[src/rtl/apb_slave_if.sv]
// APB completer interface. Decodes an APB transfer against an address window and
// forwards it to a backend over a sel/ready handshake. The APB response is
// registered. An error response is returned on a decode miss, a protection
// violation, a backend error, a backend timeout, or a bus change mid-transfer.
//
// Ports:
//   apb_clk_in, apb_rstn_in  clock, asynchronous active-low reset
//   apb_*_in                 APB requester signals (PADDR/PSEL/PENABLE/PWRITE/PWDATA/PSTRB/PPROT)
//   apb_*_out                APB response (PRDATA/PREADY/PSLVERR)
//   other_*_out              backend request: address offset, sel, direction, data, strobes, prot
//   other_*_in               backend response: read data, ready, error (valid with ready)
module apb_slave_if #(
    parameter int unsigned                 APB_DATA_WIDTH = 32,
    parameter int unsigned                 APB_ADDR_WIDTH = 32,
    parameter logic [APB_ADDR_WIDTH-1:0]   BASE_ADDR      = '0,
    parameter logic [APB_ADDR_WIDTH:0]     ADDR_RANGE     = 'h1000,
    parameter int unsigned                 TIMEOUT_CYCLE  = 6,
    parameter bit                          SECURE_ONLY    = 1'b0
) (
    input  logic                          apb_clk_in,
    input  logic                          apb_rstn_in,
    input  logic [APB_ADDR_WIDTH-1:0]     apb_addr_in,
    input  logic                          apb_psel_in,
    input  logic                          apb_penable_in,
    input  logic                          apb_write_in,
    input  logic [APB_DATA_WIDTH-1:0]     apb_wdata_in,
    input  logic [APB_DATA_WIDTH/8-1:0]   apb_strb_in,
    input  logic [2:0]                    apb_prot_in,
    output logic [APB_DATA_WIDTH-1:0]     apb_rdata_out,
    output logic                          apb_ready_out,
    output logic                          apb_slverr_out,
    output logic [APB_ADDR_WIDTH-1:0]     other_addr_out,
    output logic                          other_sel_out,
    output logic                          other_write_out,
    output logic [APB_DATA_WIDTH-1:0]     other_wdata_out,
    output logic [APB_DATA_WIDTH/8-1:0]   other_strb_out,
    output logic [2:0]                    other_prot_out,
    input  logic [APB_DATA_WIDTH-1:0]     other_rdata_in,
    input  logic                          other_ready_in,
    input  logic                          other_error_in
);

    localparam int unsigned StrbW = APB_DATA_WIDTH / 8;
    localparam int unsigned CntW  = $clog2(TIMEOUT_CYCLE + 1);
    // One extra bit so the window end never wraps.
    localparam logic [APB_ADDR_WIDTH:0] WinLo = {1'b0, BASE_ADDR};
    localparam logic [APB_ADDR_WIDTH:0] WinHi = WinLo + ADDR_RANGE;

    typedef enum logic [3:0] {
        StIdle = 4'b0001,
        StReq  = 4'b0010,
        StResp = 4'b0100,
        StErr  = 4'b1000
    } state_e;

    state_e                     state_q, state_d;
    logic [APB_ADDR_WIDTH-1:0]  addr_q, addr_d;    // offset from BASE_ADDR
    logic                       write_q, write_d;
    logic [APB_DATA_WIDTH-1:0]  wdata_q, wdata_d;  // raw PWDATA, masked on output for reads
    logic [StrbW-1:0]           strb_q, strb_d;
    logic [2:0]                 prot_q, prot_d;
    logic                       sel_q, sel_d;
    logic                       ready_q, ready_d;
    logic                       slverr_q, slverr_d;
    logic [APB_DATA_WIDTH-1:0]  rdata_q, rdata_d;
    logic [CntW-1:0]            cnt_q, cnt_d;

    logic [APB_ADDR_WIDTH:0]    addr_ext;
    logic [APB_ADDR_WIDTH-1:0]  addr_off;
    logic [CntW-1:0]            cnt_inc;
    logic                       hit;
    logic                       prot_bad;
    logic                       bus_changed;

    always_comb begin
        addr_ext    = {1'b0, apb_addr_in};
        addr_off    = apb_addr_in - BASE_ADDR;
        hit         = (addr_ext >= WinLo) && (addr_ext < WinHi);
        prot_bad    = SECURE_ONLY && apb_prot_in[1];
        cnt_inc     = cnt_q + CntW'(1);
        bus_changed = (addr_off != addr_q) || (apb_write_in != write_q) ||
                      (apb_prot_in != prot_q) || (apb_strb_in != strb_q) ||
                      (write_q && (apb_wdata_in != wdata_q));
    end

    always_comb begin
        state_d  = state_q;
        addr_d   = addr_q;
        write_d  = write_q;
        wdata_d  = wdata_q;
        strb_d   = strb_q;
        prot_d   = prot_q;
        cnt_d    = cnt_q;
        sel_d    = 1'b0;
        ready_d  = 1'b0;
        slverr_d = 1'b0;
        rdata_d  = '0;

        unique case (state_q)
            StIdle: begin
                if (apb_psel_in && !apb_penable_in) begin
                    addr_d  = addr_off;
                    write_d = apb_write_in;
                    wdata_d = apb_wdata_in;
                    strb_d  = apb_strb_in;
                    prot_d  = apb_prot_in;
                    if (!hit || prot_bad) begin
                        state_d  = StErr;
                        ready_d  = 1'b1;
                        slverr_d = 1'b1;
                    end else begin
                        state_d = StReq;
                        sel_d   = 1'b1;
                        cnt_d   = '0;
                    end
                end else if (apb_psel_in && apb_penable_in) begin
                    // Access phase with no setup phase seen.
                    state_d  = StErr;
                    ready_d  = 1'b1;
                    slverr_d = 1'b1;
                end
            end
            StReq: begin
                sel_d = 1'b1;
                if (!apb_psel_in) begin
                    // Requester abandoned the transfer: no response.
                    state_d = StIdle;
                    sel_d   = 1'b0;
                end else if (bus_changed) begin
                    state_d  = StErr;
                    sel_d    = 1'b0;
                    ready_d  = 1'b1;
                    slverr_d = 1'b1;
                end else if (other_ready_in) begin
                    state_d  = StResp;
                    sel_d    = 1'b0;
                    ready_d  = 1'b1;
                    slverr_d = other_error_in;
                    rdata_d  = write_q ? '0 : other_rdata_in;
                end else begin
                    cnt_d = cnt_inc;
                    if (cnt_inc == CntW'(TIMEOUT_CYCLE)) begin
                        state_d  = StErr;
                        sel_d    = 1'b0;
                        ready_d  = 1'b1;
                        slverr_d = 1'b1;
                    end
                end
            end
            StResp, StErr: begin
                state_d = StIdle;
            end
            default: begin
                state_d = StIdle;
            end
        endcase
    end

    always_ff @(posedge apb_clk_in or negedge apb_rstn_in) begin
        if (!apb_rstn_in) begin
            state_q  <= StIdle;
            addr_q   <= '0;
            write_q  <= 1'b0;
            wdata_q  <= '0;
            strb_q   <= '0;
            prot_q   <= '0;
            sel_q    <= 1'b0;
            ready_q  <= 1'b0;
            slverr_q <= 1'b0;
            rdata_q  <= '0;
            cnt_q    <= '0;
        end else begin
            state_q  <= state_d;
            addr_q   <= addr_d;
            write_q  <= write_d;
            wdata_q  <= wdata_d;
            strb_q   <= strb_d;
            prot_q   <= prot_d;
            sel_q    <= sel_d;
            ready_q  <= ready_d;
            slverr_q <= slverr_d;
            rdata_q  <= rdata_d;
            cnt_q    <= cnt_d;
        end
    end

    always_comb begin
        apb_rdata_out   = rdata_q;
        apb_ready_out   = ready_q;
        apb_slverr_out  = slverr_q;
        other_addr_out  = addr_q;
        other_sel_out   = sel_q;
        other_write_out = write_q;
        other_wdata_out = write_q ? wdata_q : '0;
        other_strb_out  = write_q ? strb_q : '0;
        other_prot_out  = prot_q;
    end

endmodule

[config.mk]
export PLATFORM = asap7
export DESIGN_NAME = apb_slave_if
export DESIGN_NICKNAME = d
export VERILOG_FILES = /design/src/rtl/apb_slave_if.sv
export SDC_FILE = /design/constraint.sdc
export NUM_CORES = 1
export LEC_CHECK = 0
export BUFFER_PORTS_ARGS = -buffer_cell BUFx2_ASAP7_75t_R
export CAP_MARGIN = 25
export CELL_PAD_IN_SITES_DETAIL_PLACEMENT = 1
export CELL_PAD_IN_SITES_GLOBAL_PLACEMENT = 1
export CORE_MARGIN = 1
export CORE_UTILIZATION = 45
export CORNER = TC
export DETAILED_ROUTE_END_ITERATION = 10
export PLACE_DENSITY_LB_ADDON = 0.1
export SLEW_MARGIN = 30
export SYNTH_ARGS = -nofsm -noshare
export SYNTH_HDL_FRONTEND = slang
export SYNTH_SLANG_ARGS = --single-unit
[constraint.sdc]
# times in ps, capacitances in fF
create_clock -name apb_clk_in -period 720 [get_ports apb_clk_in]
set_input_delay 144 -clock apb_clk_in [delete_from_list [all_inputs] [get_ports apb_clk_in]]
set_output_delay 144 -clock apb_clk_in [all_outputs]
set_load 1 [all_outputs]
* Word-level counts from Yosys, hierarchy flattened *
Cells that the tools add are included.

word-level totals
  bits in registers = 114
  logic and storage cells = 80
  output and inout bits = 107
  input bits = 110

cells by class
  add/sub/neg operators = 1
  equality and inequality tests = 15
  multiplexer cells = 40
  magnitude comparators = 1
  reduce and logical (&&, ||, !) cells = 12

operators by type and width
  cell                  count
  $mux 32               6
  $ne 32x32->1          2
  $lt 32x13->1 const B  1
  $mux 4                8
  $mux 1                16
  $mux 3                5
  $ne 2x2->1 const B    5
  $pmux 4 s2            1
  $pmux 1 s2            3
  $pmux 3 s2            1
  $reduce_and 6->1      1
  $ne 5x5->1 const B    1
  $eq 4x1->1 const B    1
  $eq 4x2->1 const B    1
  $logic_or 1x1->1      4
  $ne 4x4->1            1
  $reduce_and 2->1      2
  $add 3x1->3 const B   1
  $eq 3x3->1 const B    1
  $logic_and 1x1->1     3
  $ne 3x3->1            1
  $ne 3x3->1 const B    1
  $reduce_bool 2->1     1
  $logic_not 1->1       1
  $ne 1x1->1            1

* Longest topological paths before layout *
Gate-level depths: netlist (run 1).

  depth in word-level cells = 8
  mapped depth = 8
  mapped depth without buffers = 6

* Worst setup path before layout (run 1) *
Ideal clock, no wire load.

  path kind = input to register
  start point = input apb_addr_in[24]
  end point = register rdata_q[10] (netlist: apb_rdata_out[10])
  stages = 7
  data arrival time = 366.1 ps
  path slack = 335.1 ps
  buffers on the path = 1
  setup time = 18.8 ps
  required time = 701.2 ps
  path through = XNOR2x2 OR4x1 NOR2x1 AND3x1 AND5x1 BUFx2 AND2x2

between the ends
  longest elaborated chain between the ends = 8

ends and longest elaborated chain
  element                        RTL line  RTL
  from (decl)                    22        input logic [APB_ADDR_WIDTH-1:0] apb_addr_in,
  $ne 32x32->1                   81        bus_changed = (addr_off != addr_q) || (apb_write_in != write_q) ||
  $logic_or 1x1->1 (2 in a row)  81
  $logic_or 1x1->1 (2 in a row)  82        (apb_prot_in != prot_q) || (apb_strb_in != strb_q) ||
  $mux 32                        129       end else if (bus_changed) begin
  $mux 32                        125       if (!apb_psel_in) begin
  $mux 32                        99        unique case (state_q)
  via rdata_d[10]                65        logic [APB_DATA_WIDTH-1:0] rdata_q, rdata_d;
  to (signal assigned)           182       rdata_q <= rdata_d;
  to (decl)                      65

The timed path passes the listed nets, and every way through them passes these cells.
A chain may end at the register's enable or synchronous reset.

* Worst setup path in the final report (run 1) *
  start point = register write_q (netlist: other_write_out)
  end point = output other_write_out

RTL lines
  element                 RTL line  RTL
  from (decl)             58        logic write_q, write_d;
  from (signal assigned)  175       write_q <= write_d;
  to (decl)               34        output logic other_write_out,

No word-level cell between the ends.

==> impl_metrics.yaml, run 1 <==
synthesis:
  synth.cell_area_um2: 95.6
  yosysUniqueCellTypes: 26
  synthFlopType: "DFFASRHQNx1"
  synth_most_common_cell: "DFFASRHQNx1"
  synth_commonest_cells: "DFFASRHQNx1 (114), INVx1 (82), NOR2x1 (76)"
  yosys-top-cells-area: "DFFASRHQNx1 (45%), XNOR2x2 (8.1%), NOR2x1 (7.0%), AO21x1 (6.7%), AND2x2 (6.5%)"
  synth_top_cell_area_share_pct: 45.2
  synth_top_area_cell: "DFFASRHQNx1"
  avgSynthCellArea_um2: 0.148
  async_reset_ff_share_pct: 100
  synth_cells: 645
  ys_ff_latch: 114
  synth_seq_area_share_pct: 45.2
  yosys_warnings: 1
outcome:
  status: "completed"
final_layout:
  instances_no_fill: 1097
  nFillCells: 1540
  diodes: 0
  drive_gt1_share_pct: 43.2
  nNetsFinal: 1089
  area_delta_synth_final_pct: 30.3
sta:
  setup_tns_ps: 0
  slew_viol_final: 0
  hold_viol_final: 0
  maxSlewHeadroom_pct: 48.5
  fmax_ghz: 2.28
  final.setup_skew_ps: 5.95
  setup_viol: 0
  rsz0062_at_grt: "false"
  timing.final.crit_share_pct: 60.8
  min_period_ps: 438
  whs_ps: 53.4
  tightest_slew_ps: 165
setup_path:
  cp-start-kind: "flop"
  cp_data_arrival_time_ps: 294
  cp_top_family: "buffers and inverters"
  critPathMaxStageDelay_ps: 79
  slowest_stage: "BUFx3"
  crit_end: "other_write_out"
  startpoint: "other_write_out"
  r2r_slack_ps: 321
  ff2ff_path_depth: 7
  endpoint_kind: "output pin"
  reg2reg_to: "state_q[3]"
  worstPathMaxFanout: 40
  cp.required_ps: 576
  r2r-start: "other_write_out"
  crit_type: "flop to output pin"
  crit_chain: "BUFx3 > INVx1 > BUFx2"
  path_depth: 3
  critPathBufInv: 3
place:
  io_buffers: 216
  place_congestion: 0.556
  placed_cells: 1060
  dp_hpwl_um: 1820
power_and_ir_drop:
  total_leakage_power_nw: 90.3
  internal_power_mw: 0.438
  ir_worst_vdd_mv: 1.36
  p_comb_share_pct: 34.3
  p_clk_share_pct: 32.1
  p_switching_mw: 0.219
  p_seq_share_pct: 33.7
  powerDensity_nw_per_um2: 5270
  p_total_mw: 0.657
  swShare_pct: 33.3
global_route:
  grt_overflow: 0
  grt_pass1_vias: 7156
  grt_max_degree: 74
  grt_usage_pct: 10.3
  grt_pass1_wl_um: 3650
cts:
  cts_hold_buf: 0
  clkSinkCount: 114
  cts_resized: 0
  post-cts-setup-buffers: 0
  clk_pin_slew_ps: 14
  ctsHtreeMaxLevel: 4
  clock_path_buffers: 2
  clock-root-buffer: "BUFx4"
  clock_latency_ps: 84
  cts_buffers: 17
  cts_tree: "done"
floorplanning:
  num_rows: 53
  io_pins: 217
  dieArea_um2: 275
  initial_utilization_pct: 46.0
  die_x_um: 16.6
  fp.dieH_um: 16.6
  design.core.area_um2: 208
run:
  maxCapViolCount: 0
routing:
  route.detailed.drc: 0
  wirelength_um: 2350
  drt.antenna.violating_nets: 0
  first_pass_iters: 4
  via_per_inst: 6.38
  vias: 7001
  avgRoutedWirePerCell_um: 2.14
  first_iter_violations: 140
worst_hold_path:
  hold_path.class: "input pin to async pin"
==> registers in the layout (all words and copies together), names as in the netlist <==
register	count
apb_ready_out	1
apb_rdata_out	32
other_write_out	1
wdata_q	32
other_prot_out	3
cnt_q	3
strb_q	4
other_sel_out	1
state_q	4
apb_slverr_out	1
other_addr_out	32
==> metrics by stage <==
stage | worst slack, ps | util (%) | instance area [um2]
after CTS | 274 | 59.2 | 123
after global routing | 264 | 60.0 | 125
final | 282 | 60.0 | 125
after detailed placement | 230 | 56.8 | 118
after global placement | 237 | 56.8 | 118
after floorplan | 335 | - | 101
==> per-layer routing <==
metal	wire (um)	GRT usage [%]	part of all wire (%)	vias up
M1	-	-	-	2593
M2	852	22.5	36	3805
M3	1150	20.7	49	472
M4	222	3.35	9.5	131
M5	125	4.25	5.3	0
M6	0	0	0	0
M7	0	0	0	-
==> how the worst min path moves through the flow <==
stage / startpoint / endpoint / cells past startpoint
after floorplan: cnt_q[0] / cnt_q[0] / 1
after global placement: cnt_q[0] / cnt_q[0] / 1
after detailed placement: cnt_q[0] / cnt_q[0] / 1
after CTS: cnt_q[0] / cnt_q[0] / 1
after global routing: apb_rstn_in / wdata_q[25] / 1
final: apb_rstn_in / wdata_q[25] / 1
==> cell families after synthesis <==
family | Yosys count | synth area share (%)
AOI/OAI and AO/OA | 87 | 8.93
xor gates and xnor gates | 104 | 17.8
buffers and inverters | 107 | 5.66
DFF | 114 | 45.2
other | 1 | 0.0457
and+or+nand+nor | 232 | 22.4
==> layout make-up <==
type / instances / area [um2] / share of cell area, %
Tie cell: 114 / 4.99 / 4.00
Inverter: 82 / 3.59 / 2.88
Timing Repair Buffer: 227 / 17.8 / 14.3
Clock inverter: 7 / 0.569 / 0.456
Clock buffer: 24 / 4.45 / 3.57
Tap cell: 106 / 3.09 / 2.48
Multi-Input combinational cell: 423 / 47.0 / 37.7
Sequential cell: 114 / 43.2 / 34.7
==> cells in the final DEF, fill, tap and decap left out, types with 7 or more instances in the layout <==
cell type	instances
DFFASRHQNx1	114
NOR2x1	76
OR5x1	7
OR2x2	7
XNOR2x1	22
AO21x1	73
XOR2x2	34
OR4x1	34
BUFx10	18
AND4x1	13
XNOR2x2	48
INVx1	82
AND2x2	71
BUFx2	217
OR3x1	8
TIEHIx1	114
==> power groups by stage <==
stage               logic [mW]  registers, mW  clock network, mW
finish                   0.225          0.221              0.211
global route             0.235          0.224              0.219
CTS                      0.224          0.221              0.213
detailed placement       0.223          0.224                  0
global placement         0.220          0.223                  0
floorplan                0.160          0.220                  0
(Power assumes the default switching activity.)
==> inputs of run 2 (changes only) <==
CORE_UTILIZATION = 38   (was 45)
clock period = 390 ps   (was 720 ps; I/O delays follow)
==> impl_metrics.yaml, run 2 (same netlist as run 1, synthesis figures left out) <==
global_route:
  grt_usage_pct: 8.64
  grt_overflow: 0
  grt_max_degree: 63
  grt_pass1_wl_um: 3460
  grt_pass1_vias: 6703
routing:
  first_pass_iters: 4
  via_per_inst: 6.21
  route.detailed.drc: 0
  first_iter_violations: 105
  avgRoutedWirePerCell_um: 2.07
  vias: 6871
  drt.antenna.violating_nets: 0
  wirelength_um: 2290
run:
  maxCapViolCount: 0
place:
  place_congestion: 0.534
  place_area_um2: 119
  io_buffers: 216
  dp_hpwl_um: 1810
setup_path:
  endpoint_kind: "output pin"
  worstPathMaxFanout: 37
  r2r_slack_ps: 43
  reg2reg_to: "state_q[3]"
  cp_data_arrival_time_ps: 292
  ff2ff_path_depth: 6
  crit_type: "flop to output pin"
  r2r-start: "wdata_q[14]"
  cp-start-kind: "flop"
  cp.required_ps: 312
cts:
  clock_latency_ps: 84
  ctsHtreeMaxLevel: 4
  cts_tree: "done"
  clock-root-buffer: "BUFx4"
  clkSinkCount: 114
  post-cts-setup-buffers: 0
  clock_path_buffers: 2
  clk_pin_slew_ps: 15
  cts_buffers: 17
sta:
  setup_viol: 0
  setup_tns_ps: 0
  tightest_slew_ps: 165
  maxSlewHeadroom_pct: 48.6
  min_period_ps: 370
  fmax_ghz: 2.70
  hold_viol_final: 0
  timing.final.crit_share_pct: 94.9
  rsz0062_at_grt: "false"
  slew_viol_final: 0
  final.setup_skew_ps: 6.48
floorplanning:
  num_rows: 58
  die_x_um: 17.9
  design.core.area_um2: 248
  io_pins: 217
  dieArea_um2: 319
  initial_utilization_pct: 38.6
  fp.dieH_um: 17.9
final_layout:
  layout_commonest_cell: "BUFx2"
  final_area_um2: 124
  layout_common_cells: "BUFx2 (215), DFFASRHQNx1 (114), TIEHIx1 (114)"
  diodes: 0
  nNetsFinal: 1087
  area_delta_synth_final_pct: 29.8
  drive_gt1_share_pct: 43.1
worst_hold_path:
  hold_path.class: "input pin to async pin"
power_and_ir_drop:
  total_leakage_power_nw: 88.5
  powerDensity_nw_per_um2: 9780
  ir_worst_vdd_mv: 2.76
outcome:
  status: "completed"
==> run 2: cell count changes in the layout (fill, tap and decap cells not counted), moves of 2 or more <==
| cell | delta |
|---|---|
| BUFx3 | -2 |
| BUFx8 | -3 |
| INVx5 | +3 |
| INVx6 | +4 |
| BUFx16f | -4 |
| BUFx6f | +3 |
| BUFx2 | -2 |
==> run 2: what timing repair did <==
item,CTS,global route
gates resized for setup,1,2
endpoints found under the setup margin,15,26
hold buffers,0,0
hold endpoints to repair,0,0
==> run 2: worst max-delay path, cell delays in order (launching register included) <==
cell	delay, ps
DFFASRHQNx1	80
BUFx5	64
NOR2x1	29
BUFx2	26
==> run 2: cell type report <==
| type | count | area [um2] |
|---|---|---|
| fillers | 1745 | 124 |
| multi-input cells | 423 | 47.0 |
| flip-flops and latches | 114 | 43.2 |
| repair buffers | 225 | 16.9 |
| tie cells | 114 | 4.99 |
| clock buffers | 20 | 3.98 |
| inverters | 82 | 3.59 |
| well taps | 116 | 3.38 |
| clock inverters | 12 | 1.18 |
==> run 2: how the worst max path moves through the flow <==
stage	start	endpoint	slack, ps	depth (start not counted)
floorplan	apb_addr_in[24]	apb_rdata_out[10]	71	7
global placement	apb_wdata_in[14]	state_q[3]	36	7
detailed placement	apb_wdata_in[14]	state_q[3]	34	7
CTS	other_write_out	other_wdata_out[5]	0.3	3
global route	other_write_out	other_wdata_out[2]	3	3
finish	other_write_out	other_wdata_out[0]	20	3
==> run 2: report_power, final <==
part	total, mW	internal [mW]	switching, mW
sequential	0.408	0.335	0.0731
clock	0.399	0.228	0.171
combinational	0.408	0.233	0.174
==> run 2: layer usage <==
layer | share of wire [%] | wire [um] | global-route usage (%) | vias up
M1 | - | - | - | 2594
M2 | 39 | 888 | 19.0 | 3771
M7 | 0 | 0 | 0 | -
M6 | 0 | 0 | 0 | 0
M4 | 8.7 | 200 | 3.32 | 135
M5 | 6.5 | 148 | 3.99 | 0
M3 | 46 | 1050 | 16.5 | 371
==> run 2: stage by stage <==
stage	worst slack (ps)	utilization, %	hold slack (ps)	std cells	power [mW]
2_1_floorplan	71.1	-	51.3	758	0.701
3_3_place_gp	35.7	48.0	68.8	1074	0.823
3_5_place_dp	34.5	48.0	69.4	1074	0.825
4_1_cts	0.280	50.1	5.17	1106	1.23
5_1_grt	2.80	50.1	0.0208	1106	1.26
6_report	20.0	50.1	4.20	1106	1.21
==> inputs of run 3 (changes only) <==
clock period = 331 ps   (was 390 ps; I/O delays follow)
==> impl_metrics.yaml, run 3 (same netlist as run 1, synthesis figures left out) <==
sta:
  rsz0062_at_grt: "true"
  hold_viol_final: 0
  setup_tns_ps: -74.9
  slew_viol_final: 0
  final.setup_skew_ps: 5.60
  fin_ws_ps: -13.2
  timing.final.crit_share_pct: 104
  tightest_slew_ps: 102
  maxSlewHeadroom_pct: 68.1
  min_period_ps: 344
  fmax_ghz: 2.91
  setup_viol: 15
routing:
  first_iter_violations: 151
  avgRoutedWirePerCell_um: 2.01
  wirelength_um: 2440
  first_pass_iters: 4
  drt.antenna.violating_nets: 0
  vias: 7342
  via_per_inst: 6.04
  route.detailed.drc: 0
place:
  io_buffers: 216
  place_area_um2: 125
  dp_hpwl_um: 1870
  place_congestion: 0.558
cts:
  clk_pin_slew_ps: 16
  clock-root-buffer: "BUFx4"
  ctsHtreeMaxLevel: 4
  cts_tree: "done"
  cts_buffers: 17
  clock_path_buffers: 2
  clkSinkCount: 114
  clock_latency_ps: 84
floorplanning:
  io_pins: 217
  dieArea_um2: 319
  die_x_um: 17.9
  design.core.area_um2: 248
  num_rows: 58
  initial_utilization_pct: 38.6
  fp.dieH_um: 17.9
setup_path:
  crit_type: "flop to output pin"
  cp.required_ps: 265
  cp_top_family: "flip-flops"
  worstPathMaxFanout: 33
  critPathMaxStageDelay_ps: 73
  cp_data_arrival_time_ps: 278
  path_depth: 3
  crit_chain: "BUFx10 > NOR2x1 > BUFx2"
  slowest_stage: "DFFASRHQNx1"
  cp-start-kind: "flop"
  critPathBufInv: 2
  ff2ff_path_depth: 6
  endpoint_kind: "output pin"
final_layout:
  diodes: 0
  drive_gt1_share_pct: 49.0
  layout_commonest_cell: "BUFx2"
  nNetsFinal: 1197
  post-route-util_pct: 53.8
  area_delta_synth_final_pct: 39.5
  final_area_um2: 133
  layout_common_cells: "BUFx2 (252), DFFASRHQNx1 (114), TIEHIx1 (114)"
run:
  maxCapViolCount: 0
global_route:
  grt_pass1_wl_um: 3760
  grt_overflow: 0
  grt_usage_pct: 9.22
  grt_pass1_vias: 7341
  grt_max_degree: 51
outcome:
  violations: "negative setup slack"
  status: "finished with violations"
power_and_ir_drop:
  total_leakage_power_nw: 100
  powerDensity_nw_per_um2: 11200
  p_total_mw: 1.50
  ir_worst_vdd_mv: 4.11
worst_hold_path:
  hold_depth: 2
  hold_path.class: "input pin to flop"
## run 3: through the flow
step / worst slack, ps / std cells / hold slack, ps
floorplan: 12.4 / 758 / 39.5
global placement: -9.88 / 1144 / 69.1
detailed placement: -7.89 / 1144 / 70.0
CTS: 1.24 / 1191 / 0.00534
global route: -16.9 / 1215 / 0.0187
finish: -13.2 / 1215 / 5.40
## run 3: per-layer routing
metal | global-route usage (%) | wire length [um] | part of all wire [%]
M6 | 0 | 0 | 0
M3 | 18.4 | 1190 | 49
M5 | 3.15 | 117 | 4.8
M7 | 0 | 0 | 0
M2 | 20.4 | 952 | 39
M4 | 3.45 | 183 | 7.5
## run 3: final timing paths
path | from | slack (ps) | to
worst max register to register | other_write_out | 5 | apb_rdata_out[28]
worst max-delay path | other_write_out | -13 | other_wdata_out[3]
min in group asynchronous | apb_rstn_in | 13 | other_addr_out[3]
max in group asynchronous | apb_rstn_in | 229 | other_addr_out[17]
worst min-delay path | apb_wdata_in[25] | 5 | wdata_q[25]
worst min register to register | cnt_q[0] | 70 | cnt_q[0]
## run 3: timing repair
item	CTS	global route
pin swaps	0	7
hold buffers	15	21
cloned	0	1
endpoints found under the hold margin	27	21
endpoints found under the setup margin	36	64
resized for setup	8	4
setup buffers	1	2
## run 3: layout make-up
| type | count | area [um2] |
|---|---|---|
| fillers | 1840 | 114 |
| clock inverters | 10 | 0.919 |
| multi-input cells | 423 | 47.0 |
| well taps | 116 | 3.38 |
| repair buffers | 335 | 26.2 |
| clock buffers | 21 | 4.02 |
| inverters | 82 | 3.60 |
| flip-flops and latches | 114 | 43.2 |
| tie cells | 114 | 4.99 |
## run 3: power by group
group,switching (mW),total [mW],internal (mW)
Combinational,0.250,0.585,0.335
Sequential,0.0599,0.455,0.395
Clock,0.191,0.455,0.264
Total,0.501,1.50,0.994
